File: src/rtl/obstacle_spawner.sv
// obstacle_spawner: scrolling obstacle field for the collision checker; define OBST_SPEEDUP_EN for spawn-driven speed-up
module obstacle_spawner #(
   parameter int          OBST_COUNT     = 10,
   parameter int          SCREEN_W       = 640,
   parameter int          OBST_W         = 40,
   parameter int          UPPER_BOUND    = 20,
   parameter int          LOWER_BOUND    = 460,
   parameter int          MIN_H          = 80,
   parameter int          SPAWN_PERIOD   = 30,
   parameter int          BASE_SPEED     = 4,
`ifdef OBST_SPEEDUP_EN
   parameter int          MAX_SPEED      = 10,
   parameter int          SPEEDUP_SPAWNS = 8,
`endif
   parameter logic [15:0] LFSR_SEED      = 16'hACE1
) (
   input  logic        clk,
   input  logic        rst_n,
   input  logic [1:0]  gamemode,
   output logic [9:0]  obstacle_x_left  [OBST_COUNT],
   output logic [9:0]  obstacle_x_right [OBST_COUNT],
   output logic [8:0]  obstacle_y_up    [OBST_COUNT],
   output logic [8:0]  obstacle_y_down  [OBST_COUNT],
   output logic [15:0] score
);
   localparam logic [15:0] TIMER_LAST = 16'(SPAWN_PERIOD - 1);
   localparam logic [9:0]  BASE_SPD   = 10'(BASE_SPEED);

   logic [OBST_COUNT-1:0] active_q, active_d;
   logic [9:0]  xl_q [OBST_COUNT];
   logic [9:0]  xl_d [OBST_COUNT];
   logic [9:0]  xr_q [OBST_COUNT];
   logic [9:0]  xr_d [OBST_COUNT];
   logic [8:0]  yu_q [OBST_COUNT];
   logic [8:0]  yu_d [OBST_COUNT];
   logic [8:0]  yd_q [OBST_COUNT];
   logic [8:0]  yd_d [OBST_COUNT];
   logic [15:0] timer_q, timer_d, lfsr_q, lfsr_d, score_q, score_d;
   logic [9:0]  speed_q, speed_d;
   logic [8:0]  h, spawn_yu, spawn_yd;
   logic [16:0] score_sum;
   logic [15:0] retired;
   logic        spawn_due, spawned;
`ifdef OBST_SPEEDUP_EN
   logic [15:0] spawn_cnt_q, spawn_cnt_d;
`endif

   assign h         = 9'(MIN_H) + {2'b00, lfsr_q[6:0]};
   assign spawn_yu  = lfsr_q[15] ? 9'(LOWER_BOUND) - h : 9'(UPPER_BOUND);
   assign spawn_yd  = lfsr_q[15] ? 9'(LOWER_BOUND) : 9'(UPPER_BOUND) + h;
   assign spawn_due = timer_q == TIMER_LAST;

   assign obstacle_x_left  = xl_q;
   assign obstacle_x_right = xr_q;
   assign obstacle_y_up    = yu_q;
   assign obstacle_y_down  = yd_q;
   assign score            = score_q;

   // next frame: clear wipes everything, run retires/scrolls/spawns, pause and crash hold
   always_comb begin
      active_d  = active_q;
      xl_d      = xl_q;
      xr_d      = xr_q;
      yu_d      = yu_q;
      yd_d      = yd_q;
      timer_d   = timer_q;
      lfsr_d    = lfsr_q;
      score_d   = score_q;
      speed_d   = speed_q;
      score_sum = '0;
      retired   = '0;
      spawned   = 1'b0;
`ifdef OBST_SPEEDUP_EN
      spawn_cnt_d = spawn_cnt_q;
`endif
      if (gamemode == 2'b00) begin
         active_d = '0;
         for (int i = 0; i < OBST_COUNT; i++) begin
            xl_d[i] = '0;
            xr_d[i] = '0;
            yu_d[i] = '0;
            yd_d[i] = '0;
         end
         timer_d = '0;
         lfsr_d  = LFSR_SEED;
         speed_d = BASE_SPD;
         score_d = '0;
`ifdef OBST_SPEEDUP_EN
         spawn_cnt_d = '0;
`endif
      end else if (gamemode == 2'b01) begin
         for (int i = 0; i < OBST_COUNT; i++) begin
            if (active_q[i] && xr_q[i] <= speed_q) begin
               active_d[i] = 1'b0;
               xl_d[i]     = '0;
               xr_d[i]     = '0;
               yu_d[i]     = '0;
               yd_d[i]     = '0;
               retired     = retired + 16'd1;
            end else if (active_q[i]) begin
               xr_d[i] = xr_q[i] - speed_q;
               xl_d[i] = xl_q[i] < speed_q ? 10'd0 : xl_q[i] - speed_q;
            end else if (spawn_due && !spawned) begin
               spawned     = 1'b1;
               active_d[i] = 1'b1;
               xl_d[i]     = 10'(SCREEN_W);
               xr_d[i]     = 10'(SCREEN_W + OBST_W);
               yu_d[i]     = spawn_yu;
               yd_d[i]     = spawn_yd;
            end
         end
         score_sum = {1'b0, score_q} + {1'b0, retired};
         score_d   = score_sum[16] ? 16'hFFFF : score_sum[15:0];
         lfsr_d    = {1'b0, lfsr_q[15:1]} ^ (lfsr_q[0] ? 16'hB400 : 16'h0000);
         timer_d   = spawn_due ? 16'd0 : timer_q + 16'd1;
`ifdef OBST_SPEEDUP_EN
         if (spawned) begin
            spawn_cnt_d = spawn_cnt_q == 16'(SPEEDUP_SPAWNS - 1) ? 16'd0 : spawn_cnt_q + 16'd1;
            if (spawn_cnt_q == 16'(SPEEDUP_SPAWNS - 1))
               speed_d = speed_q < 10'(MAX_SPEED) ? speed_q + 10'd1 : speed_q;
         end
`endif
      end
   end

   // frame state registers; reset zeroes the field and reloads the LFSR seed
   always_ff @(posedge clk or negedge rst_n) begin
      if (!rst_n) begin
         active_q <= '0;
         for (int i = 0; i < OBST_COUNT; i++) begin
            xl_q[i] <= '0;
            xr_q[i] <= '0;
            yu_q[i] <= '0;
            yd_q[i] <= '0;
         end
         timer_q <= '0;
         lfsr_q  <= LFSR_SEED;
         speed_q <= BASE_SPD;
         score_q <= '0;
`ifdef OBST_SPEEDUP_EN
         spawn_cnt_q <= '0;
`endif
      end else begin
         active_q <= active_d;
         xl_q     <= xl_d;
         xr_q     <= xr_d;
         yu_q     <= yu_d;
         yd_q     <= yd_d;
         timer_q  <= timer_d;
         lfsr_q   <= lfsr_d;
         speed_q  <= speed_d;
         score_q  <= score_d;
`ifdef OBST_SPEEDUP_EN
         spawn_cnt_q <= spawn_cnt_d;
`endif
      end
   end
endmodule

File: config.mk
export PLATFORM = ihp-sg13g2
export DESIGN_NAME = obstacle_spawner
export DESIGN_NICKNAME = d
export VERILOG_FILES = /design/src/rtl/obstacle_spawner.sv
export SDC_FILE = /design/constraint.sdc
export NUM_CORES = 1
export LEC_CHECK = 0
export ABC_AREA = 1
export BUFFER_PORTS_ARGS = -buffer_cell sg13g2_buf_1
export CAP_MARGIN = 5
export CORE_ASPECT_RATIO = 0.6
export CORE_MARGIN = 20
export CORE_UTILIZATION = 40
export DETAILED_ROUTE_END_ITERATION = 8
export GPL_ROUTABILITY_DRIVEN = 0
export PLACE_DENSITY = 0.61
export SLEW_MARGIN = 15
export SYNTH_ARGS = -nofsm -noshare
export SYNTH_HDL_FRONTEND = slang
export SYNTH_SLANG_ARGS = --single-unit
File: constraint.sdc
create_clock -name clk -period 7.86 [get_ports clk]
set_input_delay 1.179 -clock clk [delete_from_list [all_inputs] [get_ports clk]]
set_output_delay 1.179 -clock clk [all_outputs]
set_load 0.02 [all_outputs]
Yosys cells after proc, flatten, opt, wreduce, memory -nomap -nowiden
Index checks and enable logic that the tools add are counted.
- bits in registers: 438
- bits of input ports: 4
- output and inout port bits: 396
- word-level logic and storage cells: 436
- add/sub/neg operators: 34
- $lt $le $gt $ge: 20
- eq/ne operators: 12
- mux-type cells: 255
- bitwise logic cells: 1
- reductions and logical operators: 70
- operators by type and width (operator ; count):
    10-bit 2-to-1 mux ; 72
    16-bit 2-to-1 mux ; 38
    9-bit 2-to-1 mux ; 62
    100-bit 2-to-1 mux ; 4
    90-bit 2-to-1 mux ; 4
    10-bit by 3-bit subtractor with 10-bit output (second input constant) ; 20
    16-bit by 1-bit adder with 16-bit output (second input constant) ; 10
    10-bit by 3-bit <= comparator with 1-bit output (second input constant) ; 10
    10-bit by 3-bit < comparator with 1-bit output (second input constant) ; 10
    1-bit 2-to-1 mux ; 75
    4-bit nonzero test ; 10
    3-bit by 1-bit inequality test with 1-bit output (second input constant) ; 10
    3-bit AND reduction ; 10
    3-bit nonzero test ; 10
    2-bit AND reduction ; 10
    1-bit logical AND ; 19
    16-bit by 16-bit adder with 17-bit output ; 1
    16-bit by 5-bit == test with 1-bit output (second input constant) ; 1
    15-bit by 16-bit bitwise XOR with 16-bit output ; 1
    5-bit by 8-bit adder with 9-bit output (first input constant) ; 1
    1-bit zero test ; 9
    9-bit by 8-bit subtractor with 9-bit output (first input constant) ; 1
    7-bit by 7-bit adder with 8-bit output (first input constant) ; 1
    2-bit by 1-bit == test with 1-bit output (second input constant) ; 1
    other kinds (2) ; 2

Depth between registers and ports, before layout
Gate-level depths: netlist of run 1.
- depth in word-level cells: 69
- gate-level depth with buffers: 39
- gate-level depth less buffers: 36

Worst setup path before layout of run 1
OpenSTA, ideal clock, no wires.
- path kind: register to register
- start point: register xr_q (netlist bit obstacle_x_right[92])
- end point: register score_q[10], in the netlist score[10]
- setup time: 0.130 ns
- arrival: 3.030 ns
- data required time: 7.730 ns
- path slack: 4.700 ns
- cell stages (with the launch flop): 34
- buffers on the path: 6
- period minus slack after synthesis: 3.160 ns
- cell sequence: dfrbpq_1 -> buf_8 -> nor3_2 -> nand3_1 -> nand2_2 -> nand2_2 -> nand2_2 -> nand3_1 -> nand2_2 -> nand2_1 -> nand3_1 -> nand3_1 -> nand3_1 -> nand2_2 -> nand2b_2 -> nand3_1 -> nand3_1 -> buf_4 -> and3_1 -> buf_4 -> a21oi_2 -> o21ai_1 -> nand2_2 -> nand2_2 -> nand3_1 -> buf_4 -> nor3_2 -> nand3_1 -> buf_4 -> nor3_2 -> nand2_2 -> buf_8 -> a21o_1 -> o21ai_1
- cells in the longest elaborated chain, start to end: 45
- RTL lines (element ; RTL line ; source):
    start, declared ; 32 ; logic [9:0] xr_q [OBST_COUNT];
    start signal, assigned ; 146 ; xr_q <= xr_d;
    10-bit by 3-bit <= comparator with 1-bit output * ; 93 ; if (active_q[i] && xr_q[i] <= speed_q) begin
    1-bit logical AND * ; 93 ;
    1-bit 2-to-1 mux * ; 93 ;
    16-bit 2-to-1 mux * ; 91 ; end else if (gamemode == 2'b01) begin
    16-bit 2-to-1 mux * ; 76 ; if (gamemode == 2'b00) begin
    16-bit by 1-bit adder with 16-bit output ; 99 ; retired = retired + 16'd1;
    16-bit 2-to-1 mux * ; 93 ;
    16-bit 2-to-1 mux * ; 91 ;
    (+29 left out) ; - ;
    16-bit by 1-bit adder with 16-bit output ; 99 ;
    16-bit 2-to-1 mux * ; 93 ;
    16-bit 2-to-1 mux * ; 91 ;
    16-bit 2-to-1 mux * ; 76 ;
    16-bit by 16-bit adder with 17-bit output * ; 112 ; score_sum = {1'b0, score_q} + {1'b0, retired};
    16-bit 2-to-1 mux * ; 113 ; score_d = score_sum[16] ? 16'hFFFF : score_sum[15:0];
    16-bit 2-to-1 mux * ; 91 ;
    16-bit 2-to-1 mux * ; 76 ;
    end signal, assigned ; 152 ; score_q <= score_d;
    end, declared ; 38 ; logic [15:0] timer_q, timer_d, lfsr_q, lfsr_d, score_q, score_d;
Every way passes the cells marked *; elsewhere a longest branch is shown, timed or not. The select of a mux whose other input is x is not followed.
A chain may end at the register's enable or synchronous reset.

Final worst setup path of run 1
- start point: register timer_q[10]
- end point: register yd_q (netlist bit obstacle_y_down[22])
- cells in the longest elaborated chain, start to end: 52
- RTL lines (element ; RTL line ; source):
    start, declared ; 38 ;
    start signal, assigned ; 149 ; timer_q <= timer_d;
    16-bit by 5-bit == test with 1-bit output * ; 51 ; assign spawn_due = timer_q == TIMER_LAST;
    1-bit 2-to-1 mux ; 103 ; end else if (spawn_due && !spawned) begin
    1-bit 2-to-1 mux ; 100 ; end else if (active_q[i]) begin
    1-bit 2-to-1 mux ; 93 ;
    1-bit 2-to-1 mux ; 91 ;
    1-bit 2-to-1 mux ; 76 ;
    1-bit zero test ; 103 ;
    1-bit logical AND ; 103 ;
    (+36 left out) ; - ;
    1-bit 2-to-1 mux ; 100 ;
    1-bit 2-to-1 mux ; 93 ;
    1-bit 2-to-1 mux ; 91 ;
    1-bit 2-to-1 mux ; 76 ;
    1-bit zero test ; 103 ;
    1-bit logical AND * ; 103 ;
    3-bit nonzero test (no line) * ; - ;
    3-bit AND reduction (no line) * ; - ;
    end signal, assigned ; 148 ; yd_q <= yd_d;
    end, declared ; 36 ; logic [8:0] yd_q [OBST_COUNT];
Marked as above.

==> results of run 1 <==
metal layers:
metal / global-route usage / wire [um] / vias to the layer above
Metal1: - / - / 8503
Metal2: 0.2330 / 47020 / 7894
Metal3: 0.1618 / 40090 / 258
Metal4: 0.001607 / 1608 / 2
Metal5: 0 / 1 / -
worst min-delay path by stage:
| stage | startpoint | slack, ns | endpoint |
|---|---|---|---|
| floorplan | lfsr_q[8] | 0.26 | lfsr_q[7] |
| global placement | lfsr_q[12] | 0.27 | lfsr_q[11] |
| detailed placement | lfsr_q[8] | 0.26 | lfsr_q[7] |
| CTS | lfsr_q[10] | 0.27 | lfsr_q[9] |
| global route | lfsr_q[8] | 0.29 | lfsr_q[7] |
| finish | lfsr_q[8] | 0.27 | lfsr_q[7] |
cell usage after synthesis (14+ instances only):
master,n
nand2b_1,17
dfrbpq_1,398
o21ai_1,340
nand2_2,22
nand3_1,103
nor3_1,122
nor4_1,14
a21o_1,118
a21oi_1,76
nor2b_1,15
buf_1,183
nand2_1,260
inv_1,282
xnor2_1,45
nor2_1,189
cell usage in the layout (no fill, tap or decap):
cell and instances:
a21o_1 118, a21oi_1 76, a21oi_2 10, a221oi_1 1, a22oi_1 4, and2_1 4
and3_1 10, buf_1 527, buf_16 65, dfrbpq_1 398, inv_1 282, inv_2 4
inv_4 2, mux2_1 6, nand2_1 260, nand2_2 22, nand2b_1 17, nand2b_2 2
nand3_1 103, nand3b_1 7, nand4_1 7, nor2_1 189, nor2_2 6, nor2b_1 15
nor2b_2 1, nor3_1 122, nor3_2 5, nor4_1 14, o21ai_1 340, tielo 40
xnor2_1 45, xor2_1 10
registers in the layout (all words and copies together) (netlist names):
name              cells
active_q             10
lfsr_q               16
obstacle_x_left      80
obstacle_x_right     80
obstacle_y_down      90
obstacle_y_up        90
score                16
timer_q              16
cell families (layout without fill, tap and decap cells):
kind of cell,after synthesis,count (layout)
simple gates,784,784
flops,398,398
compound gates,549,549
other cells,1,40
mux,6,6
xor+xnor,55,55
buf+inv,482,880
power by group:
group,switching [mW],internal (mW)
clock,0.625,1.20
sequential,0.112,3.04
combinational,0.458,0.192
per-stage QoR:
stage	cell area, um^2	power [mW]	hold slack, ns	setup WS, ns	utilization
2_1_floorplan	35750	3.532	0.2574	4.700	-
3_3_place_gp	38070	3.822	0.2661	3.797	0.4372
3_5_place_dp	38070	3.834	0.2646	3.909	0.4372
4_1_cts	41030	5.659	0.2707	3.887	0.4711
5_1_grt	41030	5.807	0.2879	3.450	0.4711
6_report	41030	5.633	0.2702	3.955	0.4711
cell type report:
class                   count  area, um^2
repair buffers            527        3825
flip-flops and latches    398       19500
clock buffers              65        2948
multi-input cells        1394       12880
inverters                 287        1579
fillers                  5161       46060
clock inverters             1       7.258
tie cells                  40       290.3
==> impl_results.md, run 1 <==
- Final hold vios: 0
- Horiz. Die Dim: between 400 and 500 um
- CTS tree: done
- CP delay by family, top: simple AND/OR/NAND/NOR gates
- Startpoint Class: register
- Cells after Synth: around 2300
- IO Port Bufs: 359
- Drt drc: 0
- Compound-cell area share of the yosys netlist: 0.1544
- Largest family of logic cells by synthesized area: simple AND/OR/NAND/NOR gates
- Core ar.: 87090 um^2
- Post-DRT Antenna Nets: 0
- First-pass GRT wire length: ~130 mm
- Synth Register Bits: ~400
- Die Span Y: between 200 and 300 um
- Maximum buffer depth of the clock tree: 3
- Total GRT Usage: 0.09742
- Total Wirelength: around 89 mm
- Final period utilization: 0.4968
- Via count: between 15000 and 20000
- Area share of the largest cell type after synthesis: 0.5497
- Netlist Area Pre-Place: around 35000 um^2
- Clock skew: between 0.008 and 0.009 ns
- Critical path origin: timer_q[10]
- Largest stage delay, worst path: roughly 0.52 ns
- Crit Path Class: register to register
- Wire per inst: 32.72 um
- Worst EP arrival: just over 4 ns
- Library cells used by synthesis: 34
- Initial core utilization: 0.4072
- Via/cell ratio: 6.142
- Setup violators final: 0
- R2R Setup Slk: between 3 and 4 ns
- Pins Over Slew Limit: 0
- Worst Tran Pin Value: approximately 0.67 ns
- Hold WC Path Type: register to register
- Vias in the first global route: ~17000
- I/O pins: 400
- Non-Filler Instances: about 2700
- Clock latency on the worst-skew pair: about 0.29 ns
- RSZ-0062 raised after global routing: false
- DP HPWL: between 70 and 80 mm
- XOR/XNOR Fraction of Synth Area: 0.02251
- Diode count: 0
- R2R cell count: 17
- Status: finished clean
- Top FF cell, synth: dfrbpq_1
- Critical path buffers and inverters: 5
- Simple-Gate Fraction of Synth Area: 0.1832
- Clock slew at reported path FFs: ~0.03 ns
- # Post-CTS Setup Buffers: 0
- H-tree depth: 3
- Reg-to-Reg End: obstacle_y_down[22]
- Leakage: ~3100 nW
- Pins over their fanout limit: 0
- Leading area contributor after synthesis: dfrbpq_1
- Fmax: between 200 and 300 MHz
- Max-slew headroom: 0.7337
- Multiplexer share of the synthesized area: 0.003069
- Largest net degree at the start of global routing: 9
- VDD IR-drop max: 2.046 mV
- Setup Total Neg Slack: 0 ns
- Critical path destination: obstacle_y_down[22]
- Req. time, crit path: ~8 ns
- Slowest stage cell, crit path: nor3_1
- Final min period: ~4 ns
- # rows: 60
- Crit path depth: 17
- Worst-path cell chain: nor4_1 > nand4_1 > nand2b_1 > nor2_1 > inv_1 > nor3_1 > nand2_1 > nor3_1 > o21ai_1 > nand2_1 > inv_1 > nor2_1 > inv_1 > buf_1 > buf_1 > nor3_1 > a21o_1
- Top cells by area, synth: dfrbpq_1, o21ai_1, nand2_1
- Clock sinks: around 400
- Overflow after GRT: 0
- Die area: around 110000 um^2
- Tap Cells: 0
- Iter 0 DRT Violations: approximately 840
- Power per cell area: 137.3 nW/um^2
- PostCTS Resize Cnt: 0
- Crit Path Max Fanout: 8
- Ys Warns: 1
- Hold depth: 1
- Fraction of layout cells with a size suffix above 1: 0.04314
- Final nets: around 2700
- Worst setup EP type: register
- Root Driver: buf_16
- Avg Synthesized Cell Area: between 15 and 20 um^2
- Max-cap viol count: 0
- Hold_buf cts: 0
- Antenna violations before repair: 0
- Cell Count Post-Placement: between 2000 and 3000
- Layout area overhead: 15.68%
- Register area share after synthesis: 0.5497
- Pre-Repair DR Iteration Count: 4
- RR Startpoint: timer_q[10]
- CTS buffer count: 59
No activity file was read; power rests on OpenSTA's default activity.
==> inputs of run 2 (changes only) <==
Clock period 7.86 ns to 3.9 ns, I/O delays scaled along.
==> run 2 against run 1 <==
Final cell count up 0.92%; critical endpoint is now score[6]; non-clock buffer count up 25; utilization up 0.27 points; setup slack worse by 3.7 ns.
==> impl_results.md, run 2 (same netlist as run 1, synthesis figures left out) <==
- # rows: 60 (unchanged)
- First-pass GRT wire length: 131.6 mm (was 130.6 mm)
- Iter 0 DRT Violations: 817 (was 844)
- Total Wirelength: 89.93 mm (was 88.73 mm)
- Vias in the first global route: 17250 (was 17260)
- Fraction of layout cells with a size suffix above 1: 0.04640 (was 0.04314)
- Die Span Y: 270.7 um (unchanged)
- Post-DRT Antenna Nets: 0 (unchanged)
- Crit Path Max Fanout: 8 (unchanged)
- Initial core utilization: 0.4072 (unchanged)
- Clock slew at reported path FFs: 0.03 ns (about the same)
- Most common cell after layout, fill and taps aside: buf_1 (unchanged)
- Final min period: 3.674 ns (was 3.905 ns)
- Clock sinks: 398 (unchanged)
- Maximum buffer depth of the clock tree: 3 (unchanged)
- Worst Tran Pin Value: 0.6531 ns (was 0.6678 ns)
- Clock skew: 0.009062 ns (was 0.008035 ns)
- # fillers: 5082 (was 5161)
- Via/cell ratio: 6.154 (was 6.142)
- Largest net degree at the start of global routing: 9 (unchanged)
- RR Startpoint: obstacle_x_right[92] (was timer_q[10])
- Metal3 routed WL: 40.86 mm (was 40.09 mm)
- Tap Cells: 0 (unchanged)
- H-tree depth: 3 (unchanged)
- IO Port Bufs: 359 (unchanged)
- Hold_ws: 0.2787 ns (was 0.2702 ns)
- Pins Over Slew Limit: 0 (unchanged)
- Max-slew headroom: 0.7395 (was 0.7337)
- Worst EP arrival: 3.83 ns (was 4.07 ns)
- Status: finished clean (unchanged)
- Slowest stage cell, crit path: dfrbpq_1 (was nor3_1)
- Final nets: 2736 (was 2711)
- Pins over their fanout limit: 0 (unchanged)
- Cell Count Post-Placement: 2657 (was 2646)
- Tot Pwr: 11.36 mW (was 5.633 mW)
- Worst setup EP type: register (unchanged)
- Wire per inst: 32.86 um (was 32.72 um)
- Max-cap viol count: 0 (unchanged)
- Critical path buffers and inverters: 2 (was 5)
- Horiz. Die Dim: 424.4 um (unchanged)
- Most frequent cells in the layout: buf_1, dfrbpq_1, o21ai_1, inv_1, nand2_1 (unchanged)
- Via count: 16840 (was 16660)
- VDD IR-drop max: 4.335 mV (was 2.046 mV)
- Total GRT Usage: 0.09821 (was 0.09742)
- Largest stage delay, worst path: 0.22 ns (was 0.52 ns)
- Startpoint Class: register (unchanged)
- Final hold vios: 0 (unchanged)
- Final worst slack: 0.2262 ns (was 3.955 ns)
- Crit Path Class: register to register (unchanged)
- Setup violators final: 0 (unchanged)
- Hold path startpoint: lfsr_q[12] (was lfsr_q[8])
- Fmax: 272.2 MHz (was 256.1 MHz)
- Clock latency on the worst-skew pair: 0.29 ns (about the same)
- Dpl ws: 0.09878 ns (was 3.909 ns)
- CP delay by family, top: simple AND/OR/NAND/NOR gates (unchanged)
- Power per cell area: 275.4 nW/um^2 (was 137.3 nW/um^2)
- WL Metal2: 47.51 mm (was 47.02 mm)
- Req. time, crit path: 4.05 ns (was 8.02 ns)
- Hold WC Path Type: register to register (unchanged)
- Antenna violations before repair: 0 (unchanged)
- Util after Layout: 0.4738 (was 0.4711)
- Overflow after GRT: 0 (unchanged)
- Non-Filler Instances: 2737 (was 2712)
- Metal4 routed wirelength: 1.510 mm (was 1.608 mm)
- DP HPWL: 72.43 mm (was 71.42 mm)
- Critical path origin: obstacle_x_right[92] (was timer_q[10])
- Placement Cell Area: 38170 um^2 (was 38070 um^2)
- Diode count: 0 (unchanged)
- I/O pins: 400 (unchanged)
- Root Driver: buf_16 (unchanged)
- CTS tree: done (unchanged)
- Setup Total Neg Slack: 0 ns (unchanged)
- Worst path most repeated cell: nand3_1
- Leakage: 3092 nW (was 3088 nW)
- CTS buffer count: 59 (unchanged)
- Layout area overhead: 16.34% (was 15.68%)
- Drt drc: 0 (unchanged)
- Pre-Repair DR Iteration Count: 4 (unchanged)
- Final period utilization: 0.9420 (was 0.4968)
- Core ar.: 87090 um^2 (unchanged)
- Die area: 114900 um^2 (unchanged)
- Design Area, Final: 41260 um^2 (was 41030 um^2)
[run 2: final timing paths]
| kind | end | slack (ns) | cells past startpoint |
|---|---|---|---|
| hold / removal | lfsr_q[11] | 0.28 | 1 |
| setup / recovery | score[6] | 0.23 | 31 |
| hold reg to reg | lfsr_q[11] | 0.28 | 1 |
| setup reg to reg | score[6] | 0.23 | 31 |
| max in group asynchronous | obstacle_y_up[71] | 2.15 | 5 |
| min in group asynchronous | obstacle_y_down[55] | 0.69 | 1 |
[run 2: timing repair]
action / 4_1_cts / 5_1_grt
setup buffers: 0 / 14
hold buffers: 0 / 0
setup endpoints to repair: 0 / 10
resized for setup: 0 / 2
[run 2: final cells by class]
type                       count  area (um^2)  share of cell area
clock buffer                  65         2948             0.07145
clock inverter                 1        7.258           0.0001759
inverter                     287         1580             0.03830
multi-input combinational   1394        12880              0.3122
sequential                   398        19500              0.4725
tie                           40        290.3            0.007035
timing repair buffer         552         4059             0.09836
[run 2: power breakdown]
| group | internal [mW] | switching [mW] |
|---|---|---|
| combinational | 0.393 | 0.923 |
| clock | 2.42 | 1.27 |
| sequential | 6.13 | 0.228 |
| total | 8.94 | 2.42 |
[run 2: per-layer routing]
layer,vias up,share of wire,GRT usage
Metal5,-,0.00053,0
Metal4,6,0.017,0.0005844
Metal2,8009,0.53,0.2340
Metal3,272,0.45,0.1646
Metal1,8557,-,-
==> inputs of run 3 (changes only) <==
Settings changed: BUFFER_PORTS_ARGS -buffer_cell sg13g2_buf_1 to -buffer_cell sg13g2_buf_4, TNS_END_PERCENT set to 5.
==> run 3 against run 2 <==
Global-route usage rose by 0.10 points; clock power barely moved; utilization rose by 3.0 points; design area rose by 6.4%; first-iteration DRC count rose by 5.4%; clock skew rose by 0.0018 ns; final cell count rose by 0.40%; largest power group unchanged.
==> impl_results.md, run 3 (same netlist as run 1, synthesis figures left out) <==
- IO Port Bufs: 359 (unchanged)
- Clock power share: 0.317 (was 0.325)
- Max-cap viol count: 0 (unchanged)
- Hold_buf cts: 0 (unchanged)
- Die area: 114900 um^2 (unchanged)
- CTS tree: done (unchanged)
- RR Startpoint: active_q[2] (was obstacle_x_right[92])
- Final period utilization: 0.9348 (was 0.9420)
- Multi-input gate area: 12890 um^2 (was 12880 um^2)
- Drt drc: 0 (unchanged)
- Clock latency on the worst-skew pair: 0.29 ns (about the same)
- Final hold vios: 0 (unchanged)
- Maximum buffer depth of the clock tree: 3 (unchanged)
- Via/cell ratio: 6.120 (was 6.154)
- Fmax: 274.3 MHz (was 272.2 MHz)
- Final min period: 3.646 ns (was 3.674 ns)
- Seq pwr share: 0.547 (was 0.560)
- Final nets: 2747 (was 2736)
- Clock skew: 0.01087 ns (was 0.009062 ns)
- Setup violators final: 0 (unchanged)
- Largest stage delay, worst path: 0.27 ns (was 0.22 ns)
- Power per cell area: 265.8 nW/um^2 (was 275.4 nW/um^2)
- Core ar.: 87090 um^2 (unchanged)
- Worst EP arrival: 3.81 ns (was 3.83 ns)
- Die Span Y: 270.7 um (unchanged)
- Hold depth: 1 (unchanged)
- # fillers: 4952 (was 5082)
- Pre-Repair DR Iteration Count: 5 (was 4)
- Hold_ws: 0.2740 ns (was 0.2787 ns)
- Clock sinks: 398 (unchanged)
- Reg-to-Reg End: score[14] (was score[6])
- Leakage: 3004 nW (was 3092 nW)
- Total Wirelength: 90.98 mm (was 89.93 mm)
- R2R cell count: 30 (was 31)
- VDD IR-drop max: 7.979 mV (was 4.335 mV)
- # rows: 60 (unchanged)
- Crit Path Class: register to register (unchanged)
- I/O pins: 400 (unchanged)
- Pins Over Slew Limit: 0 (unchanged)
- Vias in the first global route: 17140 (was 17250)
- Antenna violations before repair: 0 (unchanged)
- Wire per inst: 33.11 um (was 32.86 um)
- Net Sw Frac: 0.2111 (was 0.2126)
- Non-Filler Instances: 2748 (was 2737)
- Startpoint Class: register (unchanged)
- Worst Tran Pin Value: 0.6019 ns (was 0.6531 ns)
- First-pass GRT wire length: 132.2 mm (was 131.6 mm)
- Critical path buffers and inverters: 4 (was 2)
- CTS buffer count: 59 (unchanged)
- Initial core utilization: 0.4072 (unchanged)
- Post-DRT Antenna Nets: 0 (unchanged)
- Most frequent cells in the layout: dfrbpq_1, buf_4, o21ai_1, inv_1, nand2_1 (was buf_1, dfrbpq_1, o21ai_1, inv_1, nand2_1)
- Fraction of layout cells with a size suffix above 1: 0.1754 (was 0.04640)
- Worst setup EP type: register (unchanged)
- Slowest stage cell, crit path: dfrbpq_1 (unchanged)
- Req. time, crit path: 4.07 ns (was 4.05 ns)
- Logic gate share of total power: 0.136 (was 0.116)
- Hold path startpoint: lfsr_q[10] (was lfsr_q[12])
- Horiz. Die Dim: 424.4 um (unchanged)
- Root Driver: buf_16 (unchanged)
- Overflow after GRT: 0 (unchanged)
- Most common cell after layout, fill and taps aside: dfrbpq_1 (was buf_1)
- Status: finished clean (unchanged)
- Hold Path End: lfsr_q[9] (was lfsr_q[11])
- H-tree depth: 3 (unchanged)
- Hold WC Path Type: register to register (unchanged)
- Diode count: 0 (unchanged)
- Sequential cell area: 19500 um^2 (unchanged)
- Cell Count Post-Placement: 2656 (was 2657)
- Via count: 16820 (was 16840)
- CP delay by family, top: simple AND/OR/NAND/NOR gates (unchanged)
- P_sw: 2.464 mW (was 2.416 mW)
- Total GRT Usage: 0.09923 (was 0.09821)
- Pins over their fanout limit: 0 (unchanged)
- Tap Cells: 0 (unchanged)
- Layout area overhead: 23.81% (was 16.34%)
- Power Internal: 9.207 mW (was 8.944 mW)
- Iter 0 DRT Violations: 861 (was 817)
- Setup Total Neg Slack: 0 ns (unchanged)
- Critical path origin: active_q[2] (was obstacle_x_right[92])
- Max-slew headroom: 0.7599 (was 0.7395)
- Clock slew at reported path FFs: 0.03 ns (about the same)
- DP HPWL: 72.84 mm (was 72.43 mm)
- Crit Path Max Fanout: 7 (was 8)
- Largest net degree at the start of global routing: 9 (unchanged)
- R2R Setup Slk: 0.25 ns (was 0.23 ns)
-- run 3: cell types whose count changed in the layout (fill, tap and decap cells not counted) --
cell     delta
buf_4     +356
buf_8       -1
buf_1     -344
nand2_2     +1
nand2_1     -1
inv_1       +1
inv_2       -1
-- run 3: worst max-delay path by stage --
stage | endpoint | slack (ns) | cells past startpoint
finish | score[14] | 0.25 | 30
floorplan | score[10] | 0.74 | 33
CTS | score[6] | 0.1 | 30
global route | score[14] | -0.06 | 33
detailed placement | score[6] | 0.08 | 30
global placement | score[7] | 0.26 | 30
-- run 3: worst register-to-register path: cells and delay by family, from the launching register on --
kind            cells  stage delay (ns)
compound gates      1             0.08
xor+xnor            3             0.36
buf+inv             4             0.46
flops               1             0.27
simple gates       22             2.35
-- run 3: cell type report --
type | instances | share of cell area
Multi-Input combinational cell | 1394 | 0.2934
Inverter | 287 | 0.03595
Timing Repair Buffer | 563 | 0.1527
Clock inverter | 1 | 0.0001653
Clock buffer | 65 | 0.06714
Tie cell | 40 | 0.006611
Sequential cell | 398 | 0.4440
-- run 3: metal layers --
layer | GRT usage | up-vias | routed length, um
Metal5 | 0 | - | 5
Metal3 | 0.1651 | 244 | 41050
Metal2 | 0.2363 | 7973 | 48130
Metal1 | - | 8600 | -
Metal4 | 0.002301 | 2 | 1803
-- run 3: power groups by stage --
| stage | logic, mW | clock network [mW] | registers [mW] |
|---|---|---|---|
| 2_1_floorplan | 0.548 | 0 | 6.57 |
| 3_3_place_gp | 1.58 | 0 | 6.42 |
| 3_5_place_dp | 1.60 | 0 | 6.43 |
| 4_1_cts | 1.61 | 3.72 | 6.39 |
| 5_1_grt | 1.73 | 3.87 | 6.43 |
| 6_report | 1.59 | 3.70 | 6.38 |
-- run 3: metrics by stage --
step           power, mW  setup slack [ns]    util  cell area, um^2
3_3_place_gp       8.004            0.2587  0.4680            40760
5_1_grt            12.02          -0.05576  0.5042            43910
2_1_floorplan      7.117            0.7401       -            35750
6_report           11.67            0.2543  0.5042            43910
4_1_cts            11.71           0.09946  0.5019            43710
3_5_place_dp       8.026           0.07849  0.4680            40760
-- run 3: what timing repair did --
item,4_1_cts,5_1_grt
setup buffers,0,26
setup endpoints to repair,0,14
gates resized for setup,0,2
hold endpoints to repair,0,0
